==> src/rtl/counter_mode_detector_pkg.sv <==
// Shared step-class codes, FSM state encoding and a saturating run-counter helper
// for the counter mode detector.
package counter_mode_pkg;

    localparam logic [1:0] CLS_INC1 = 2'b00;
    localparam logic [1:0] CLS_INC2 = 2'b01;
    localparam logic [1:0] CLS_DEC1 = 2'b10;
    localparam logic [1:0] CLS_RST  = 2'b11;

    localparam int unsigned RUN_W = 4;

    typedef enum logic [1:0] {
        EMPTY  = 2'd0,
        ACQ    = 2'd1,
        LOCKED = 2'd2
    } state_t;

    function automatic logic [RUN_W-1:0] run_sat_inc(input logic [RUN_W-1:0] r);
        return (r == '1) ? r : r + RUN_W'(1);
    endfunction

endpackage

==> src/rtl/counter_mode_detector_step_classifier.sv <==
// Combinational step classifier: maps (prev, q_in) to a step class using
// modular delta first, then the jump-to-zero reset case.
module step_classifier
    import counter_mode_pkg::*;
#(
    parameter int unsigned W = 3
) (
    input  logic [W-1:0] prev,
    input  logic [W-1:0] q_in,
    output logic [1:0]   cls,
    output logic         invalid
);

    logic [W-1:0] delta;

    assign delta = q_in - prev;

    // Arithmetic classes win over reset, so wrap steps like 7->0 stay +1.
    always_comb begin
        cls     = CLS_INC1;
        invalid = 1'b0;
        if (delta == W'(1)) begin
            cls = CLS_INC1;
        end else if (delta == W'(2)) begin
            cls = CLS_INC2;
        end else if (delta == '1) begin
            cls = CLS_DEC1;
        end else if (q_in == '0) begin
            cls = CLS_RST;
        end else begin
            invalid = 1'b1;
        end
    end

endmodule

==> src/rtl/counter_mode_detector.sv <==
// Counter mode detector: classifies each observed step of the sel-driven counter
// and locks onto a repeated mode. Optional break counter via MODE_DET_ERRCNT_EN.
module counter_mode_detector
    import counter_mode_pkg::*;
#(
    parameter int unsigned W        = 3,
    parameter int unsigned LOCK_CNT = 3
) (
    input  logic         clk,
    input  logic         rst,
    input  logic [W-1:0] q_in,
    input  logic         q_valid,
    output logic [1:0]   step_class,
    output logic         class_valid,
    output logic         invalid,
    output logic         lock,
    output logic [1:0]   mode,
    output logic         err
`ifdef MODE_DET_ERRCNT_EN
    ,
    output logic [7:0]   err_cnt
`endif
);

    localparam logic [RUN_W-1:0] LOCK_THR = RUN_W'(LOCK_CNT);

    state_t           state;
    logic [W-1:0]     prev;
    logic [RUN_W-1:0] run;
    logic [1:0]       last_cls;

    logic [1:0]       cls;
    logic             cls_inv;
    logic [RUN_W-1:0] run_next;
    logic             lock_hit;
    logic             brk;

    step_classifier #(
        .W(W)
    ) u_classifier (
        .prev   (prev),
        .q_in   (q_in),
        .cls    (cls),
        .invalid(cls_inv)
    );

    // last_cls follows mode while locked, so a break naturally restarts the run at 1.
    always_comb begin
        run_next = '0;
        if (!cls_inv) begin
            if (run != '0 && cls == last_cls) begin
                run_next = run_sat_inc(run);
            end else begin
                run_next = RUN_W'(1);
            end
        end
    end

    assign lock_hit = !cls_inv && (run_next >= LOCK_THR);
    assign brk      = q_valid && (state == LOCKED) && (cls_inv || cls != mode);

    always_ff @(posedge clk) begin
        if (rst) begin
            state       <= EMPTY;
            prev        <= '0;
            run         <= '0;
            last_cls    <= CLS_INC1;
            step_class  <= CLS_INC1;
            class_valid <= 1'b0;
            invalid     <= 1'b0;
            lock        <= 1'b0;
            mode        <= CLS_INC1;
            err         <= 1'b0;
        end else begin
            class_valid <= 1'b0;
            invalid     <= 1'b0;
            err         <= 1'b0;
            if (q_valid) begin
                prev <= q_in;
                case (state)
                    EMPTY: begin
                        run   <= '0;
                        state <= ACQ;
                    end
                    ACQ: begin
                        class_valid <= 1'b1;
                        step_class  <= cls;
                        invalid     <= cls_inv;
                        last_cls    <= cls;
                        run         <= run_next;
                        if (lock_hit) begin
                            lock  <= 1'b1;
                            mode  <= cls;
                            state <= LOCKED;
                        end
                    end
                    LOCKED: begin
                        class_valid <= 1'b1;
                        step_class  <= cls;
                        invalid     <= cls_inv;
                        last_cls    <= cls;
                        run         <= run_next;
                        if (brk) begin
                            err <= 1'b1;
                            // Only reachable with LOCK_CNT=1: break and re-lock together.
                            if (lock_hit) begin
                                mode <= cls;
                            end else begin
                                lock  <= 1'b0;
                                state <= ACQ;
                            end
                        end
                    end
                    default: begin
                        state <= EMPTY;
                    end
                endcase
            end
        end
    end

`ifdef MODE_DET_ERRCNT_EN
    always_ff @(posedge clk) begin
        if (rst) begin
            err_cnt <= '0;
        end else if (brk && err_cnt != '1) begin
            err_cnt <= err_cnt + 8'd1;
        end
    end
`endif

endmodule

==> config.mk <==
export PLATFORM = asap7
export DESIGN_NAME = counter_mode_detector
export DESIGN_NICKNAME = d
export VERILOG_FILES = /design/src/rtl/counter_mode_detector_pkg.sv /design/src/rtl/counter_mode_detector_step_classifier.sv /design/src/rtl/counter_mode_detector.sv
export SDC_FILE = /design/constraint.sdc
export NUM_CORES = 1
export LEC_CHECK = 0
export BUFFER_PORTS_ARGS = -buffer_cell BUFx2_ASAP7_75t_R
export CORE_MARGIN = 1
export CORE_UTILIZATION = 30
export CORNER = WC
export DETAILED_ROUTE_END_ITERATION = 10
export GPL_ROUTABILITY_DRIVEN = 0
export PLACE_DENSITY_LB_ADDON = 0.3
export SYNTH_ARGS = -nofsm -noshare
export SYNTH_HDL_FRONTEND = slang
export SYNTH_SLANG_ARGS = --single-unit
==> constraint.sdc <==
# times in ps, capacitances in fF
create_clock -name clk -period 973 [get_ports clk]
set_input_delay 145.95 -clock clk [delete_from_list [all_inputs] [get_ports clk]]
set_output_delay 145.95 -clock clk [all_outputs]
set_load 1 [all_outputs]
==> impl_metrics.csv <==
group,metric,value,unit
status,status,"complete, no violations",
synth,yosysSeqAreaShare,29.9,%
layout,fin_nets,153,
power_and_ir_drop,seq_power_share,44.5,%
routing,m2_length,100,µm
critical_path,ff2ff_path_depth,10,
sta,tns,0,ps
synth,synth_top_area_cell,"DFFHQNx1",
critical_path,required,1020,ps
synth,netlist_instances,138,
sta,finalHoldViolations,0,
clock_tree,hold_buffers,0,
power_and_ir_drop,p_leak,0.209,µW
synth,synth_fp_nets,145,
critical_path,rr_startpoint,"prev[0]",
critical_path,critical_path.cell_chain,"BUFx2 > INVx1 > FAx1 > INVx1 > OA21x2 > AO32x2 > NAND2x2 > XNOR2x2 > OR4x1 > OAI21x1 > OA21x2",
critical_path,cp-start-kind,"input port",
place,hpwl,224,µm
clock_tree,cts_made_buffers,3,
routing,drt-initial-drc-count,8,
clock_tree,cts_tree,"built",
routing,avgViaCountPerCell,5.55,
global_route,track_usage,3.99,%
layout,antenna_cells,0,
critical_path,endpoint_kind,"flop",
critical_path,crit_slowest_cell,"FAx1",
global_route,grt_max_degree,11,
floorplanning,start_util,30.8,%
synth,synth_comb_area_leader,"simple AND/OR/NAND/NOR gates",
hold_path,hp-class,"reg2reg",
layout,fin_util,34.8,%
synth,synth-seq-cells,17,
global_route,grt_pass1_wl,458,µm
synth,synth_compound_area_share,23.3,%
layout,nFillCells,256,
global_route,overflow,0,
sta,setup_viol,0,
routing,wl_per_cell,1.36,µm
synth,synth.cell_area,16.6,µm²
floorplanning,dieArea,89.1,µm²
critical_path,arrival,685,ps
routing,wl_m4,17,µm
global_route,grt_pass1_vias,1118,
power_and_ir_drop,swShare,29.6,%
synth,synthDistinctLibCells,32,
sta,timing.final.crit_share,65.5,%
floorplanning,fp.dieH,9.44,µm
clock_tree,cts_root_buf,"BUFx2",
power_and_ir_drop,power.internal,27.8,µW
routing,drt_wl_total,270,µm
sta,fmax,1.57,GHz
routing,dr_wl_m3,145,µm
critical_path,r2r_slack,336,ps
synth,syn_area_per_cell,0.120,µm²
routing,drcViolationCount,0,
critical_path,path_max_fanout,4,
clock_tree,postCtsSetupBuffers,0,
floorplanning,rows,27,
sta,slew_violations,0,
layout,final_cell_mix,"23 x INVx1, 17 x DFFHQNx1, 16 x NAND2x1, 16 x BUFx2, 8 x OA21x2",
power_and_ir_drop,clockPowerShare,28.1,%
synth,yosys.area_share.simple,28.7,%
place,portBuffers,13,
synth,yosysWarnings,1,
power_and_ir_drop,p_comb_share,27.5,%
power_and_ir_drop,p_switching,11.8,µW
critical_path,worstReg2RegEnd,"state[1]",
sta,grt_setup_unrepaired,"false",
clock_tree,cts_buffer_depth,2,
synth,synth_fa_ha_area_share,1.23,%
clock_tree,htreeDepth,1,
routing,drtAntennaViolNets,0,
clock_tree,clk_latency,67,ps
clock_tree,clkSlewWorstSetupHoldPaths,50,ps
sta,period_minus_slack,638,ps
clock_tree,clock_sinks,17,
synth,synth_area_leaders,"DFFHQNx1 30%, NAND2x1 8.4%, INVx1 6.1%",
sta,finClkSkew,6.35,ps
floorplanning,core-area,53.9,µm²
critical_path,cp_slowest_stage_delay,105,ps
power_and_ir_drop,peakVddDrop,470,µV
routing,dr.pass1.iters,2,
synth,post-synth-top-area-fraction,29.9,%
job,timing.max_cap.violations,0,
layout,drive_gt1_share,35.9,%
power_and_ir_drop,powerDensity,2120,nW/µm²
hold_path,min_from,"run[3]",
floorplanning,io_pins,14,
sta,slew_headroom,61.9,%
sta,worstMarginPinSlew,122,ps
floorplanning,die_x,9.44,µm
synth,synth_xor_area_share,5.88,%
layout,syn_to_final_growth,13.1,%
routing,routed.top_layer,"M5",
hold_path,min_delay_path_depth,1,
layout,final_common_cell,"INVx1",
hold_path,hold-path-endpoint,"run[3]",
clock_tree,ctsResizeCount,0,
routing,via_count,1104,
critical_path,crit_type,"in2reg",
==> sequential cells by signal, summed over array words and instances (netlist names) <==
| signal | flops |
|---|---|
| lock | 1 |
| mode | 2 |
| err | 1 |
| last_cls | 2 |
| state | 2 |
| class_valid | 1 |
| invalid | 1 |
| prev | 3 |
| run | 4 |
==> metrics by stage <==
stage	setup slack, ps	cell area (µm²)	hold WS (ps)	power, µW	std cells
5_1_grt	317	18.8	94.6	41.3	199
3_3_place_gp	274	18.4	90.0	29.3	195
3_5_place_dp	259	18.4	93.0	29.4	195
4_1_cts	333	18.8	92.6	40.2	199
6_report	335	18.8	92.0	39.8	199
2_1_floorplan	328	16.6	84.9	28.3	138
==> layout make-up <==
type,count,area (µm²),area share (%)
tap,54,1.57,8.39
clock buffer,4,0.423,2.25
multi-input combinational,87,9.81,52.3
inverter,24,1.06,5.67
sequential,17,4.96,26.4
timing repair buffer,13,0.948,5.05
==> critical path, delay by kind of cell <==
| family | cells | cell delay (ps) |
|---|---|---|
| XOR/XNOR | 1 | 71 |
| AO/OA/AOI/OAI | 4 | 165 |
| buffers and inverters | 3 | 101 |
| adder cells (fa/ha/maj) | 1 | 105 |
| AND/OR/NAND/NOR | 2 | 95 |
==> metal layers <==
metal / track usage (%) / vias up
M1: - / 463
M2: 7.53 / 592
M3: 9.02 / 38
M4: 1.90 / 11
M5: 0.725 / 0
M6: 0 / 0
M7: 0 / -
==> cells in the mapped netlist <==
library cell,n
NAND3x1,2
BUFx2,9
INVx2,1
AO32x1,3
OA21x2,8
NOR3x2,1
INVx1,23
BUFx5,1
FAx1,1
OR3x1,5
AOI211x1,2
XNOR2x2,3
XOR2x2,2
NOR3x1,1
AND2x2,3
AND3x1,3
OAI21x1,2
XNOR2x1,1
OR4x1,2
DFFHQNx1,17
AOI21x1,2
OA31x2,2
AND4x1,4
NOR2x1,6
AO32x2,1
OA211x2,6
OR2x2,4
AO22x2,1
AO21x1,3
NAND2x2,1
NAND2x1,16
AO21x2,2
==> cell families (layout without fill, tap and decap cells) <==
group,count (synthesis),after routing
simple gates,48,48
fa+ha+maj,1,1
xor+xnor,6,6
flops,17,17
compound gates,32,32
buf+inv,34,41
==> power groups by stage <==
stage / clock network [µW] / logic [µW] / registers (µW)
CTS: 11.5 / 11.0 / 17.7
global placement: 0 / 10.9 / 18.4
detailed placement: 0 / 11.0 / 18.4
finish: 11.2 / 10.9 / 17.7
floorplan: 0 / 9.96 / 18.3
global route: 12.1 / 11.5 / 17.7
==> how the worst max path moves through the flow <==
stage                        from  slack [ps]       end  cells after the start
final                     q_in[1]         335  state[1]                     11
after floorplan           q_in[1]         328  state[1]                     10
after detailed placement  q_in[1]         259  state[1]                     11
after global routing      prev[0]         317  state[1]                     10
after CTS                 prev[0]         333  state[1]                     10
after global placement    q_in[1]         274  state[1]                     11
Note: power is estimated with default switching activity, not from simulation.
